### src/rtl/rand_word_sched_if.sv
// Handshake bundle between rand_word_sched and its requesters.
//   req        : level request, one bit per requester (requester -> scheduler)
//   gnt        : one-hot grant, zero when idle           (scheduler -> requester)
//   rand_valid : rand_word is valid for the granted requester
//   rand_word  : assembled WORD_WIDTH-bit random word
//   rand_ack   : granted requester accepts rand_word
//   busy       : scheduler is in any state other than IDLE
// master modport is the scheduler side; slave modport is the requester side.
interface rand_word_sched_if #(
  parameter int WORD_WIDTH = 32,
  parameter int NUM_REQ    = 2
);
  logic [NUM_REQ-1:0]    req;
  logic [NUM_REQ-1:0]    gnt;
  logic                  rand_valid;
  logic [WORD_WIDTH-1:0] rand_word;
  logic                  rand_ack;
  logic                  busy;

  modport master (
    input  req,
    input  rand_ack,
    output gnt,
    output rand_valid,
    output rand_word,
    output busy
  );

  modport slave (
    output req,
    output rand_ack,
    input  gnt,
    input  rand_valid,
    input  rand_word,
    input  busy
  );
endinterface

### src/rtl/rand_word_sched.sv
// Random-word scheduler: shares a free-running half-width LFSR between
// NUM_REQ requesters. Grants one requester at a time (round-robin), samples
// the LFSR twice SAMPLE_GAP edges apart, assembles {hi, lo}, optionally
// forces MSB and LSB to 1 (odd full-width prime candidate), and presents
// the word on a valid/ack handshake.
// Ports:
//   clk     : clock, rising edge
//   rst     : synchronous active-high reset
//   lfsr_in : current LFSR state (WORD_WIDTH/2 bits)
//   bus     : master side of rand_word_sched_if (req/gnt/valid/word/ack/busy)
module rand_word_sched #(
  parameter int WORD_WIDTH    = 32,
  parameter int NUM_REQ       = 2,
  parameter int SAMPLE_GAP    = 16,
  parameter int FORCE_ODD_MSB = 1
) (
  input  logic                    clk,
  input  logic                    rst,
  input  logic [WORD_WIDTH/2-1:0] lfsr_in,
  rand_word_sched_if.master       bus
);

  localparam int HALF  = WORD_WIDTH / 2;
  localparam int PTR_W = (NUM_REQ > 1) ? $clog2(NUM_REQ) : 1;
  localparam int CNT_W = (SAMPLE_GAP > 1) ? $clog2(SAMPLE_GAP) : 1;
  localparam logic [CNT_W-1:0] CNT_LAST = CNT_W'(SAMPLE_GAP - 1);

  typedef enum logic [1:0] {IDLE, WAIT_LO, WAIT_HI, VALID} state_t;

  state_t                state_reg, state_next;
  logic [PTR_W-1:0]      ptr_reg, ptr_next;
  logic [PTR_W-1:0]      win_reg, win_next;
  logic [NUM_REQ-1:0]    gnt_reg, gnt_next;
  logic [CNT_W-1:0]      cnt_reg, cnt_next;
  logic [HALF-1:0]       lo_reg, lo_next;
  logic [HALF-1:0]       hi_reg, hi_next;
  logic [WORD_WIDTH-1:0] word_reg, word_next;
  logic                  valid_reg, valid_next;

  // Round-robin candidates: slot gi looks at requester (ptr + gi) mod NUM_REQ,
  // so the lowest hitting slot is the first requester at or after ptr.
  logic [PTR_W-1:0]   cand_idx [NUM_REQ];
  logic [NUM_REQ-1:0] cand_hit;
  logic [PTR_W-1:0]   pick_idx;

  for (genvar gi = 0; gi < NUM_REQ; gi++) begin : g_cand
    assign cand_idx[gi] = (int'(ptr_reg) + gi >= NUM_REQ)
                          ? PTR_W'(int'(ptr_reg) + gi - NUM_REQ)
                          : PTR_W'(int'(ptr_reg) + gi);
    assign cand_hit[gi] = bus.req[cand_idx[gi]];
  end

  // Descending scan so the lowest-numbered hitting slot wins.
  always_comb begin
    pick_idx = '0;
    for (int i = NUM_REQ - 1; i >= 0; i--) begin
      if (cand_hit[i]) pick_idx = cand_idx[i];
    end
  end

  always_ff @(posedge clk) begin
    if (rst) begin
      state_reg <= IDLE;
      ptr_reg   <= '0;
      win_reg   <= '0;
      gnt_reg   <= '0;
      cnt_reg   <= '0;
      lo_reg    <= '0;
      hi_reg    <= '0;
      word_reg  <= '0;
      valid_reg <= 1'b0;
    end else begin
      state_reg <= state_next;
      ptr_reg   <= ptr_next;
      win_reg   <= win_next;
      gnt_reg   <= gnt_next;
      cnt_reg   <= cnt_next;
      lo_reg    <= lo_next;
      hi_reg    <= hi_next;
      word_reg  <= word_next;
      valid_reg <= valid_next;
    end
  end

  always_comb begin
    state_next = state_reg;
    ptr_next   = ptr_reg;
    win_next   = win_reg;
    gnt_next   = gnt_reg;
    cnt_next   = cnt_reg;
    lo_next    = lo_reg;
    hi_next    = hi_reg;
    word_next  = word_reg;
    valid_next = valid_reg;

    unique case (state_reg)
      IDLE: begin
        if (|bus.req) begin
          win_next   = pick_idx;
          gnt_next   = NUM_REQ'(1) << pick_idx;
          cnt_next   = '0;
          state_next = WAIT_LO;
        end
      end

      WAIT_LO: begin
        if (!bus.req[win_reg]) begin
          // Abort: pointer is not advanced, so the same requester keeps
          // priority on its next request.
          gnt_next   = '0;
          state_next = IDLE;
        end else if (cnt_reg == CNT_LAST) begin
          lo_next    = lfsr_in;
          cnt_next   = '0;
          state_next = WAIT_HI;
        end else begin
          cnt_next = cnt_reg + 1'b1;
        end
      end

      WAIT_HI: begin
        if (!bus.req[win_reg]) begin
          gnt_next   = '0;
          state_next = IDLE;
        end else if (cnt_reg == CNT_LAST) begin
          hi_next   = lfsr_in;
          cnt_next  = '0;
          word_next = {hi_next, lo_reg};
          if (FORCE_ODD_MSB != 0) begin
            word_next[WORD_WIDTH-1] = 1'b1;
            word_next[0]            = 1'b1;
          end
          valid_next = 1'b1;
          state_next = VALID;
        end else begin
          cnt_next = cnt_reg + 1'b1;
        end
      end

      VALID: begin
        // Ack wins over a simultaneous request drop.
        if (bus.rand_ack) begin
          valid_next = 1'b0;
          gnt_next   = '0;
          ptr_next   = (int'(win_reg) == NUM_REQ - 1) ? '0 : win_reg + 1'b1;
          state_next = IDLE;
        end else if (!bus.req[win_reg]) begin
          valid_next = 1'b0;
          gnt_next   = '0;
          state_next = IDLE;
        end
      end

      default: state_next = IDLE;
    endcase
  end

  assign bus.gnt        = gnt_reg;
  assign bus.rand_valid = valid_reg;
  assign bus.rand_word  = word_reg;
  assign bus.busy       = (state_reg != IDLE);

endmodule

### src/flat_wrapper.sv
// flat-port wrapper written by rule: the top's interface ports become plain ports
module rand_word_sched_flat 
#(
  parameter int WORD_WIDTH    = 32,
  parameter int NUM_REQ       = 2,
  parameter int SAMPLE_GAP    = 16,
  parameter int FORCE_ODD_MSB = 1
)
  (clk, rst, lfsr_in, bus_req, bus_rand_ack, bus_gnt, bus_rand_valid, bus_rand_word, bus_busy);
  rand_word_sched_if #(.WORD_WIDTH(WORD_WIDTH), .NUM_REQ(NUM_REQ)) bus_i ();
  input  logic clk;
  input  logic rst;
  input  logic [WORD_WIDTH/2-1:0] lfsr_in;
  input wire logic [$bits(bus_i.req)-1:0] bus_req;
  input wire logic [$bits(bus_i.rand_ack)-1:0] bus_rand_ack;
  output wire logic [$bits(bus_i.gnt)-1:0] bus_gnt;
  output wire logic [$bits(bus_i.rand_valid)-1:0] bus_rand_valid;
  output wire logic [$bits(bus_i.rand_word)-1:0] bus_rand_word;
  output wire logic [$bits(bus_i.busy)-1:0] bus_busy;
  assign bus_i.req = bus_req;
  assign bus_i.rand_ack = bus_rand_ack;
  assign bus_gnt = bus_i.gnt;
  assign bus_rand_valid = bus_i.rand_valid;
  assign bus_rand_word = bus_i.rand_word;
  assign bus_busy = bus_i.busy;
  rand_word_sched #(.WORD_WIDTH(WORD_WIDTH), .NUM_REQ(NUM_REQ), .SAMPLE_GAP(SAMPLE_GAP), .FORCE_ODD_MSB(FORCE_ODD_MSB)) u_core (.clk(clk), .rst(rst), .lfsr_in(lfsr_in), .bus(bus_i));
endmodule
### config.mk
export PLATFORM = ihp-sg13g2
export DESIGN_NAME = rand_word_sched_flat
export DESIGN_NICKNAME = d
export VERILOG_FILES = /design/src/rtl/rand_word_sched_if.sv /design/src/rtl/rand_word_sched.sv /design/src/flat_wrapper.sv
export SDC_FILE = /design/constraint.sdc
export NUM_CORES = 1
export LEC_CHECK = 0
export ABC_AREA = 1
export BUFFER_PORTS_ARGS = -buffer_cell sg13g2_buf_2
export CAP_MARGIN = 5
export CORE_MARGIN = 20
export CORE_UTILIZATION = 28
export DETAILED_ROUTE_END_ITERATION = 6
export PLACE_DENSITY = 0.49
export SLEW_MARGIN = 20
export SYNTH_ARGS = -nofsm -noshare
export SYNTH_HDL_FRONTEND = slang
export SYNTH_SLANG_ARGS = --single-unit
### constraint.sdc
create_clock -name clk -period 1.35 [get_ports clk]
set_clock_uncertainty 0.05 [all_clocks]
set_input_delay 0.0675 -clock clk [delete_from_list [all_inputs] [get_ports clk]]
set_output_delay 0.0675 -clock clk [all_outputs]
set_load 0.01 [all_outputs]
=== Word-level counts from Yosys, hierarchy flattened ===
Cells that the tools add are included.
Widths: inputs -> output; s select.

* Register bits: 59
* Input bits: 21
* Output and inout port bits: 36
* Word-level logic and storage cells: 75

* Add/sub/neg operators: 5
* Magnitude comparators: 5
* Eq/ne operators: 11
* Shift operators: 1
* Mux-type cells: 32
* Reduce and logical (&&, ||, !) cells: 13

{| class="wikitable"
|+ Operators with widths
! cell !! number
|-
| $mux 2 || 10
|-
| $mux 1 || 15
|-
| $mux 4 || 3
|-
| $ne 3x3->1 const B || 3
|-
| $reduce_and 3->1 || 3
|-
| $ne 2x1->1 const B || 4
|-
| $pmux 2 s4 || 1
|-
| $pmux 4 s2 || 1
|-
| $reduce_and 4->1 || 2
|-
| $lt 1x2->1 const B || 3
|-
| $pmux 2 s3 || 1
|-
| $reduce_bool 2->1 || 3
|-
| $add 4x1->4 const B || 1
|-
| $eq 2x2->1 const B || 2
|-
| $eq 4x4->1 const B || 1
|-
| $reduce_and 2->1 || 2
|-
| $reduce_or 2->1 || 2
|-
| $add 1x1->2 const B || 1
|-
| $eq 2x1->1 const B || 1
|-
| $ge 1x2->1 const B || 1
|-
| $ge 2x2->1 const B || 1
|-
| $logic_not 2->1 || 1
|-
| $pmux 1 s2 || 1
|-
| $shl 1x1->2 const A || 1
|-
| other kinds (2) || 3
|}

=== Logic depth before layout (Yosys ltp) ===
Gate-level depths: netlist (run 1).

* Word-level depth: 10
* Gate-level depth with buffers: 10
* Depth with buffers taken out: 8

=== Least setup slack after synthesis (run 1) ===
Ideal clock, no wire load.

* Path kind: reg2reg
* Start point: reg u_core.cnt_reg[0]
* End point: reg u_core.word_reg[1], in the netlist u_core.bus.rand_word[1]
* Library setup time: 0.121 ns
* Data arrival time: 0.825 ns
* Required time: 1.179 ns
* Path slack: 0.354 ns
* Stages on the path, launching flop included: 9
* Path buffers: 1
* Clock period less this slack: 0.996 ns
* Path through: dfrbpq_1 nand2_2 nor2b_2 nand2_2 inv_4 nand3_1 buf_4 nor2b_1 nor2_1

* Longest elaborated chain between the ends: 2

{| class="wikitable"
|+ RTL lines
! what !! RTL line !! RTL
|-
| start: declaration || rand_word_sched.sv:34 || <nowiki>logic [CNT_W-1:0] cnt_reg, cnt_next;</nowiki>
|-
| start signal: assignment || rand_word_sched.sv:77 || <nowiki>cnt_reg <= cnt_next;</nowiki>
|-
| $eq 4x4->1 || rand_word_sched.sv:125 || <nowiki>end else if (cnt_reg == CNT_LAST) begin</nowiki>
|-
| $reduce_and 3->1 (no source line) || - ||
|-
| end signal: assignment || rand_word_sched.sv:80 || <nowiki>word_reg <= word_next;</nowiki>
|-
| end: declaration || rand_word_sched.sv:37 || <nowiki>logic [WORD_WIDTH-1:0] word_reg, word_next;</nowiki>
|}

No other way between the ends.
A chain may end at the register's enable or synchronous reset.

=== Worst setup path after layout (run 1) ===
* Start point: reg u_core.cnt_reg[0]
* End point: reg u_core.lo_reg[10]

* Longest elaborated chain between the ends: 2

{| class="wikitable"
|+ RTL lines
! what !! RTL line !! RTL
|-
| $eq 4x4->1 || rand_word_sched.sv:112 || <nowiki>end else if (cnt_reg == CNT_LAST) begin</nowiki>
|-
| $reduce_and 3->1 (no source line) || - ||
|-
| end signal: assignment || rand_word_sched.sv:78 || <nowiki>lo_reg <= lo_next;</nowiki>
|-
| end: declaration || rand_word_sched.sv:35 || <nowiki>logic [HALF-1:0] lo_reg, lo_next;</nowiki>
|}

No other way between the ends.

==> results.md, run 1 <==
* Skew-Pair Late Insertion Delay at 0.33 ns
* Fillers at 1181
* Reg2reg setup slack at approximately 0.17 ns
* CTS Buf Count at 17
* Hold Path Origin: bus_req[0]
* Max-fanout violation count at 1
* Comb power frac at 5.4%
* Max reg flops at 31
* Cell Area, Synth at 5250 sq um
* Worst rel slew slack at approximately 92%
* Starting Density at 29.1%
* Maximum VDD drop at 5100 uV
* Int Power at 0.00330 W
* Die Area at ~31000 sq um
* Grt ovf at 0
* All-Layer GR Usage at 4.87%
* Final setup fails at 0
* Hold Vio Cnt, Final at 0
* CTS tree: done
* Final wirelength at 10600 um
* Post-DR vias/cell at 4.80
* IO Port Bufs at 56
* RSZ-0062 raised after global routing: no
* Number of max-cap violations at 0
* Fmax at 844 MHz
* Flop pwr share at 58.4%
* Clock buffer depth at 2
* Switching pwr at 0.000663 W
* H-tree Lvls at 4
* RR Endpoint: u_core.lo_reg[10]
* Final hold slack at about 0.034 ns
* Layout cell share with drive strength beyond 1 at 15.1%
* CP Capture Type: register
* Hold WC Path Type: in2reg
* Multi-input gate area at 2030 sq um
* Post-synth cell types at 19
* Die H at 177 um
* Final cycle utilization of the critical path at 87.8%
* Row cnt at 35
* Inst Count DP at 492
* CP Launch Type: register
* Sequential-to-total area share from yosys stat at 53.2%
* Post-DRT Antenna Nets at 0
* Util after Layout at around two fifths
* 1st-iter DRT viols at 80
* Die X at 177 um
* Pwr per Cell Area at between 500 and 600 nW/um^2
* IO Count at 57
* CP Max Fanout at 8
* Reg2Reg Depth at 10
* Post-Syn Area per Cell at around 14 sq um
* Setup tns final at 0 ns
* Synth Register Bits at 57
* Req. time, crit path at about 1.5 ns
* Synth top area cells: dfrbpq_1, nand2_1, nor2_1, nand4_1, nor2b_1
* Hold Path Stages at 5
* Synth top area share at 53.2%
* Syn. warnings at 1
* P&R area growth vs syn at 32.8%
* DR WL/cell at roughly 20 um
* DRC viols at 0
* Final Non-Filler Cells at approximately 540
* LEAKAGE at 719 nW
* Violated checks: fanout limit
* Reg clk slew, reported paths at about 0.030 ns
* Slew @ Worst Pin at slightly below 0.2 ns
* Post-DP HPWL at 8380 um
* Tap cells at 0
* Worst Path Arrival at 1.34 ns
* Crit Path Class: reg2reg
* Ant. Diodes at 0
* Vias in the first global route at 2807
* Synth area leader: dfrbpq_1
* DR pass1 iterations at 4
* Largest net degree at the start of global routing at 17
* CTS root buffer: buf_4
* Vias at approximately 2.6k
* R2R Path Start: u_core.cnt_reg[0]
* Clock sink count at 57
* Clock share of power at 36.2%
* RePlAce Congestion at ~0.50
* Core box area at 18000 sq um
* Hold Path End: u_core.bus.gnt[0]
* Initial antenna violation count at 0
* Status: finished with violations
* Syn Inst Count at 368
* First-pass GRT wire length at 17100 um
* # nets final at approximately 550
* Final slew viol count at 0
* Sw Ratio at 16.7%
* Post CTS Setup Buffer Count at 0
* Reg area at ~2800 sq um
* Crit path time final at approximately 1.2 ns
per-stage QoR:
stage	total power (W)	setup WS, ns	cell area [sq um]
after floorplan	0.00245	0.354	5650
after global placement	0.00252	0.193	6230
after detailed placement	0.00252	0.142	6230
after CTS	0.00401	0.130	6970
after global routing	0.00411	0.0277	6970
final	0.00396	0.165	6970
layout make-up:
class	instances	share of cell area (%)
inverter	41	3.28
timing repair buffer	109	15.4
clock inverter	7	0.547
tie	57	5.94
multi-input combinational	247	29.2
sequential	57	40.1
clock buffer	17	5.62
cell usage after synthesis:
master / number
xnor2_1: 1
nand2b_1: 1
nor2_1: 71
inv_1: 40
o21ai_1: 7
nand2_1: 84
nand2_2: 3
nand3_1: 6
inv_4: 1
nand3b_1: 1
buf_1: 17
dfrbpq_1: 57
buf_4: 3
nor2b_2: 1
nand4_1: 30
tiehi: 1
buf_2: 2
nor2b_1: 32
a21oi_1: 10
metal layers:
metal | up-vias | global-route usage [%] | wire (um)
Metal1 | 1464 | - | -
Metal2 | 1090 | 11.4 | 5550
Metal5 | - | 0 | 0
Metal3 | 16 | 8.41 | 4980
Metal4 | 0 | 0 | 73
how the worst max path moves through the flow:
| stage | end | depth (start not counted) | start |
|---|---|---|---|
| 2_1_floorplan | u_core.bus.rand_word[1] | 8 | u_core.cnt_reg[0] |
| 6_report | u_core.lo_reg[10] | 10 | u_core.cnt_reg[0] |
| 4_1_cts | u_core.lo_reg[6] | 10 | u_core.cnt_reg[0] |
| 3_3_place_gp | u_core.bus.rand_word[20] | 9 | u_core.cnt_reg[0] |
| 5_1_grt | u_core.lo_reg[1] | 10 | u_core.cnt_reg[0] |
| 3_5_place_dp | u_core.lo_reg[6] | 10 | u_core.cnt_reg[0] |
kinds of logic after synthesis:
group                  synth area share [%]
AO/OA/AOI/OAI                          2.94
XOR/XNOR                              0.277
buffers and inverters                  7.89
flip-flops                             53.2
other                                 0.138
AND/OR/NAND/NOR                        35.5
cell usage in the layout, fill, tap and decap left out:
cell	count
a21oi_1	10
buf_1	31
buf_2	59
buf_4	1
buf_8	16
dfrbpq_1	57
dlygate4sd3_1	19
inv_1	47
inv_4	1
nand2_1	84
nand2_2	3
nand2b_1	1
nand3_1	6
nand3b_1	1
nand4_1	30
nor2_1	71
nor2b_1	32
nor2b_2	1
o21ai_1	7
tiehi	57
xnor2_1	1
power groups by stage:
stage          sequential (W)  combinational [W]  clock (W)
3_3_place_gp          0.00234           0.000180          0
3_5_place_dp          0.00234           0.000181          0
4_1_cts               0.00231           0.000216    0.00148
6_report              0.00231           0.000214    0.00144
2_1_floorplan         0.00234           0.000111          0
5_1_grt               0.00231           0.000244    0.00156
worst max-delay path, cell delays in order, from the launching register on:
cell and delay [ns]:
dfrbpq_1 0.22, nand2_2 0.07, nor2b_2 0.08, nand2_2 0.08
inv_4 0.05, nand3_1 0.06, buf_1 0.13, buf_1 0.16
nand2_1 0.05, nand2_1 0.05, nor2_1 0.05
repair_timing:
item | CTS | global route
gates resized for setup | 0 | 1
hold buffers | 19 | 0
setup endpoints to repair | 0 | 2
endpoints found under the hold margin | 35 | 0
No activity file was read; power rests on OpenSTA's default activity.
==> run 2: changes to the inputs <==
--- a/config.mk
+++ b/config.mk
@@ -10,8 +10,9 @@
 export CAP_MARGIN = 5
 export CORE_MARGIN = 20
 export CORE_UTILIZATION = 28
+export CTS_BUF_LIST = sg13g2_buf_4
 export DETAILED_ROUTE_END_ITERATION = 6
-export PLACE_DENSITY = 0.49
+export PLACE_DENSITY_LB_ADDON = 0.3
 export SLEW_MARGIN = 20
 export SYNTH_ARGS = -nofsm -noshare
 export SYNTH_HDL_FRONTEND = slang
==> constraint.sdc (replaced) <==
create_clock -name clk -period 1.4 [get_ports clk]
set_clock_uncertainty 0.05 [all_clocks]
set_input_delay 0.07 -clock clk [delete_from_list [all_inputs] [get_ports clk]]
set_output_delay 0.07 -clock clk [all_outputs]
set_load 0.01 [all_outputs]
==> run 2 against run 1 <==
Against the previous run:
- worst hold slack got worse by 0.021 ns
- highest routed layer unchanged
- utilization decreased by 0.80 points
- the run still ends with fanout limit unresolved
- global-route usage is 0.14 points lower
- sequential cell count unchanged
- wire length shrank 3.5%
- register-to-register slack lost 0.03 ns
- sequential power is 3% lower
- sequential share of layout area increased by 0.85 points
- non-clock buffer count shrank 1
- critical endpoint is now u_core.lo_reg[2]
==> results.md, run 2 (same netlist as run 1, synthesis figures left out) <==
* Status: finished with violations
* Violated checks: fanout limit
* Post-DRT Antenna Nets at 0
* Maximum VDD drop at 5710 uV
* Number of max-cap violations at 0
* Clock buffer depth at 2
* DRC viols at 0
* CTS Buf Count at 17
* Worst setup margin at 0.139 ns
* Initial antenna violation count at 0
* Util after Layout at between 30% and 40%
* # nets final at 550
* Comb power frac at 6.2%
* Hold Vio Cnt, Final at 0
* CP Max Fanout at 8
* Die X at 177 um
* # resized after CTS at 0
* P&R area growth vs syn at 30.1%
* Starting Density at 29.1%
* Commonest non-fill, non-tap cell in the layout: nand2_1
* Die H at about 180 um
* Final slew viol count at 0
* CP Capture Type: register
* Metal4 wire length at 115 um
* CTS root buffer: buf_4
* Hold WC Path Type: in2reg
* Crit path time final at 1.26 ns
* Layout cell share with drive strength beyond 1 at 16.1%
* Worst rel slew slack at 87.8%
* First-pass GRT wire length at between 15000 and 20000 um
* Fin area at 6820 sq um
* Post-DP HPWL at 8140 um
* Final cycle utilization of the critical path at 90.1%
* Slew @ Worst Pin at 0.306 ns
* Crit Path Class: reg2reg
* 1st-iter DRT viols at 74
* Fillers at 1202
* Final wirelength at 10200 um
* Post CTS Setup Buffer Count at 0
* Post-DR vias/cell at 4.74
* Pwr per Cell Area at about 480 nW/um^2
* Reg clk slew, reported paths at 0.04 ns
* Skew-Pair Late Insertion Delay at 0.28 ns
* All-Layer GR Usage at 4.73%
* Vias in the first global route at 2715
* Largest net degree at the start of global routing at 17
* Dpl ws at 0.167 ns
* IO Port Bufs at between 50 and 60
* Flop pwr share at roughly two thirds
* H-tree Lvls at 4
* Tap cells at 0
* Switching pwr at 0.000532 W
* RSZ-0062 raised after global routing: no
* Row cnt at 35
* Most frequent cells in the layout: nand2_1, nor2_1, buf_2
* CP Launch Type: register
* DR WL/cell at ~19 um
* Metal3 wire len at 4650 um
* Die Area at 31300 sq um
* Vias at 2530
* Final setup fails at 0
* Clock share of power at 26.1%
* IO Count at 57
* Fmax at 793 MHz
* Placed cell area at 6260 sq um
* Max-fanout violation count at 1
* Max reg flops at 31
* Int Power at 0.00276 W
* Worst Path Arrival at 1.37 ns
* DR pass1 iterations at 4
* Setup tns final at 0 ns
* LEAKAGE at 722 nW
* RePlAce Congestion at 0.494
* CTS tree: done
* Wire length on Metal2 at 5470 um
* Hold bufs inserted after CTS at 17
* Req. time, crit path at around 1.5 ns
* Clock sink count at 57
* Core box area at 18000 sq um
* Ant. Diodes at 0
* Sw Ratio at roughly 16%
* Grt ovf at 0
[run 2: changes by cell type in the layout (fill, tap and decap cells not counted), sizes merged]
cell,before,now
dlygate4sd3,19,17
buf,107,108
[run 2: power by group through the flow]
| stage | Combinational (W) | Sequential, W | Clock [W] |
|---|---|---|---|
| finish | 0.000204 | 0.00223 | 0.000860 |
| detailed placement | 0.000174 | 0.00225 | 0 |
| global route | 0.000233 | 0.00223 | 0.000961 |
| floorplan | 0.000108 | 0.00225 | 0 |
| CTS | 0.000204 | 0.00223 | 0.000893 |
| global placement | 0.000173 | 0.00225 | 0 |
[run 2: critical path, stage by stage (launching register included)]
cell,delay (ns)
dfrbpq_1,0.22
nand2_2,0.07
nor2b_2,0.08
nand2_2,0.08
inv_4,0.04
nand3_1,0.26
buf_4,0.18
nand2_1,0.04
nand2_1,0.05
nor2_1,0.07
[run 2: path summary, 6_finish.rpt]
path | endpoint | slack [ns] | cells after the start | from
worst max-delay path | u_core.lo_reg[2] | 0.14 | 9 | u_core.cnt_reg[0]
worst min-delay path | u_core.bus.gnt[0] | 0.01 | 4 | bus_req[1]
worst max register to register | u_core.lo_reg[2] | 0.14 | 9 | u_core.cnt_reg[0]
worst min register to register | u_core.cnt_reg[2] | 0.24 | 2 | u_core.cnt_reg[2]
[run 2: layer usage]
metal / GRT usage [%] / share of wire [%] / up-vias
Metal5: 0 / 0 / -
Metal2: 11.6 / 53 / 1037
Metal3: 7.75 / 45 / 30
Metal1: - / - / 1463
Metal4: 0.0438 / 1.1 / 0
[run 2: final cells by class]
cell class                 count  area (sq um)  share of cell area [%]
tie                           57           414                    6.06
multi-input combinational    247          2030                    29.8
sequential                    57          2790                    40.9
timing repair buffer         108          1070                    15.7
inverter                      41           229                    3.35
clock buffer                  17           247                    3.62
clock inverter                 7          38.1                   0.559
[run 2: per-stage QoR]
step | instances | total power, W | hold WS (ns)
after floorplan | 424 | 0.00236 | 0.0727
after global placement | 493 | 0.00242 | 0.169
after detailed placement | 493 | 0.00243 | 0.175
after CTS | 534 | 0.00332 | 0.00101
after global routing | 534 | 0.00342 | 0.00821
final | 534 | 0.00329 | 0.0136
==> run 3: changes to the inputs <==
==> constraint.sdc (replaced) <==
create_clock -name clk -period 1.4 [get_ports clk]
set_clock_uncertainty 0.05 [all_clocks]
set_input_delay 0.21 -clock clk [delete_from_list [all_inputs] [get_ports clk]]
set_output_delay 0.21 -clock clk [all_outputs]
set_load 0.01 [all_outputs]
==> run 3 against run 2 <==
Against the previous run:
- the run still ends with fanout limit unresolved
- largest cell class unchanged
- count of clock-buffer cells in the layout unchanged
- highest routed layer unchanged
- critical path type unchanged
- power is essentially flat
- first-iteration DRC count rose by 12%
- sequential power about the same
- register-to-register slack hardly changed
- wire length shrank 1.3%
- setup slack gained 0.00071 ns
- worst hold slack improved by 0.049 ns
- clock power grew 2.8%
- via count is 0.47% lower
- sequential share of layout area rose by 1.6 points
==> results.md, run 3 (same netlist as run 1, synthesis figures left out) <==
* Flop pwr share at between 60% and 70%
* WP depth at 9
* Grt ovf at 0
* Metal4 wire length at approximately 54 um
* Inst Count DP at 494
* Final cycle utilization of the critical path at 90.1%
* Switching pwr at 0.000554 W
* Worst path buffer plus inverter count at 2
* Die Area at roughly 31000 sq um
* All-Layer GR Usage at 4.78%
* Ant. Diodes at 0
* Setup tns final at 0 ns
* DRC viols at 0
* Reg2Reg Depth at 9
* Initial antenna violation count at 0
* Vias in the first global route at ~2.8k
* First-pass GRT wire length at 16600 um
* Tap cells at 0
* Max-fanout violation count at 1
* Maximum VDD drop at between 5000 and 6000 uV
* Crit-path cells: nand2_2 > nor2b_2 > nand2_2 > inv_4 > nand3_1 > buf_4 > nand2_1 > nand2_1 > nor2_1
* # resized after CTS at 0
* Hold Vio Cnt, Final at 0
* IO Count at 57
* Hold Path Stages at 3
* Core box area at roughly 18000 sq um
* Worst Path Arrival at 1.36 ns
* H-tree Lvls at 4
* Metal3 wire len at ~4700 um
* Vias at 2518
* LEAKAGE at ~730 nW
* Clock share of power at 26.9%
* Layout cell share with drive strength beyond 1 at between 10% and 20%
* CTS tree: done
* Reg2reg setup slack at 0.14 ns
* CP peak stage delay at 0.25 ns
* Skew-Pair Late Insertion Delay at 0.28 ns
* Hold WC Path Type: in2reg
* Worst rel slew slack at 88.5%
* CTS Buf Count at 17
* Status: finished with violations
* Hold Path End: u_core.lo_reg[15]
* Crit Path Class: reg2reg
* IO Port Bufs at 56
* Final slew viol count at 0
* Slew @ Worst Pin at a little under 0.3 ns
* RR Endpoint: u_core.lo_reg[1]
* RePlAce Congestion at around 0.5
* Crit path time final at 1.26 ns
* Final setup fails at 0
* DR WL/cell at roughly 20 um
* Fillers at between 1k and 1.5k
* Fmax at 793 MHz
* Clock sink count at 57
* Kind of cell adding the most delay to the critical path: simple AND/OR/NAND/NOR gates
* Commonest non-fill, non-tap cell in the layout: nand2_1
* Post CTS Setup Buffer Count at 0
* Post-DR vias/cell at 4.85
* DR pass1 iterations at 4
* RSZ-0062 raised after global routing: no
* Util after Layout at a little over a third
* Sw Ratio at 16.8%
* Dpl ws at 0.152 ns
* Hold Path Origin: lfsr_in[15]
* Clock buffer depth at 2
* Post-DRT Antenna Nets at 0
* R2R Path Start: u_core.cnt_reg[0]
* Final wirelength at 10100 um
* Reg area at 2790 sq um
* Post-DP HPWL at 8100 um
* Slowest cell on crit path: nand3_1
* Row cnt at 35
* Pwr per Cell Area at 501 nW/um^2
* 1st-iter DRT viols at 83
* Most frequent cells in the layout: nand2_1, nor2_1, buf_2
* Worst setup margin at approximately 0.14 ns
* Req. time, crit path at ~1.5 ns
* Final Non-Filler Cells at 519
* Reg clk slew, reported paths at 0.04 ns
* Pwr Total at 0.00329 W
* Violated checks: fanout limit
* CTS root buffer: buf_4
* CP Capture Type: register
* P&R area growth vs syn at 25.3%
* Int Power at 0.00274 W
* Multi-input gate area at 2030 sq um
* Die X at 177 um
* Max reg flops at 31
* Die H at 177 um
* Wire length on Metal2 at 5350 um
* # nets final at 535
* Largest net degree at the start of global routing at 17
* CP Launch Type: register
* Comb power frac at 5.5%
* Number of max-cap violations at 0
* CP Max Fanout at 8
* Starting Density at 29.1%
-- run 3: cell count changes in the layout (fill, tap and decap cells not counted) --
cell / delta
dlygate4sd3_1: -16
buf_4: -2
buf_1: +2
buf_8: +1
-- run 3: per-stage QoR --
step | hold slack (ns) | cell area [sq um]
after floorplan | 0.213 | 5650
after global placement | 0.234 | 6270
after detailed placement | 0.234 | 6270
after CTS | 0.00525 | 6550
after global routing | 0.0203 | 6570
final | 0.0621 | 6570
-- run 3: worst max path at each step --
stage	start	to	slack (ns)
floorplan	u_core.cnt_reg[0]	u_core.bus.rand_word[1]	0.40
global placement	u_core.cnt_reg[0]	u_core.bus.rand_word[22]	0.19
detailed placement	u_core.cnt_reg[0]	u_core.bus.rand_word[1]	0.15
CTS	u_core.cnt_reg[0]	u_core.bus.rand_word[1]	0.13
global route	u_core.cnt_reg[0]	u_core.lo_reg[10]	0.01
finish	u_core.cnt_reg[0]	u_core.lo_reg[1]	0.14
-- run 3: tightest hold or removal path, delay by kind of cell --
kind	cells	cell delay, ns
buffers and inverters	1	0.06
and+or+nand+nor	2	0.10
-- run 3: power groups by stage --
stage	clock network [W]	registers (W)	logic, W
floorplan	0	0.00225	0.000108
global placement	0	0.00225	0.000175
detailed placement	0	0.00225	0.000178
CTS	0.000915	0.00223	0.000179
global route	0.000980	0.00223	0.000208
finish	0.000884	0.00223	0.000180
-- run 3: cell type report --
type / count / share of cell area [%]
tie: 57 / 6.30
multi-input combinational: 247 / 30.9
sequential: 57 / 42.5
timing repair buffer: 93 / 12.5
inverter: 41 / 3.48
clock buffer: 17 / 3.76
clock inverter: 7 / 0.580
-- run 3: routing by layer --
layer	share of wire [%]	track usage (%)	vias up
Metal4	0.53	0	0
Metal1	-	-	1432
Metal2	53	11.5	1076
Metal5	0	0	-
Metal3	47	8.04	10
-- run 3: timing repair --
item / 4_1_cts / 5_1_grt
endpoints found under the hold margin: 0 / 3
hold buffers: 0 / 1
endpoints found under the setup margin: 0 / 0
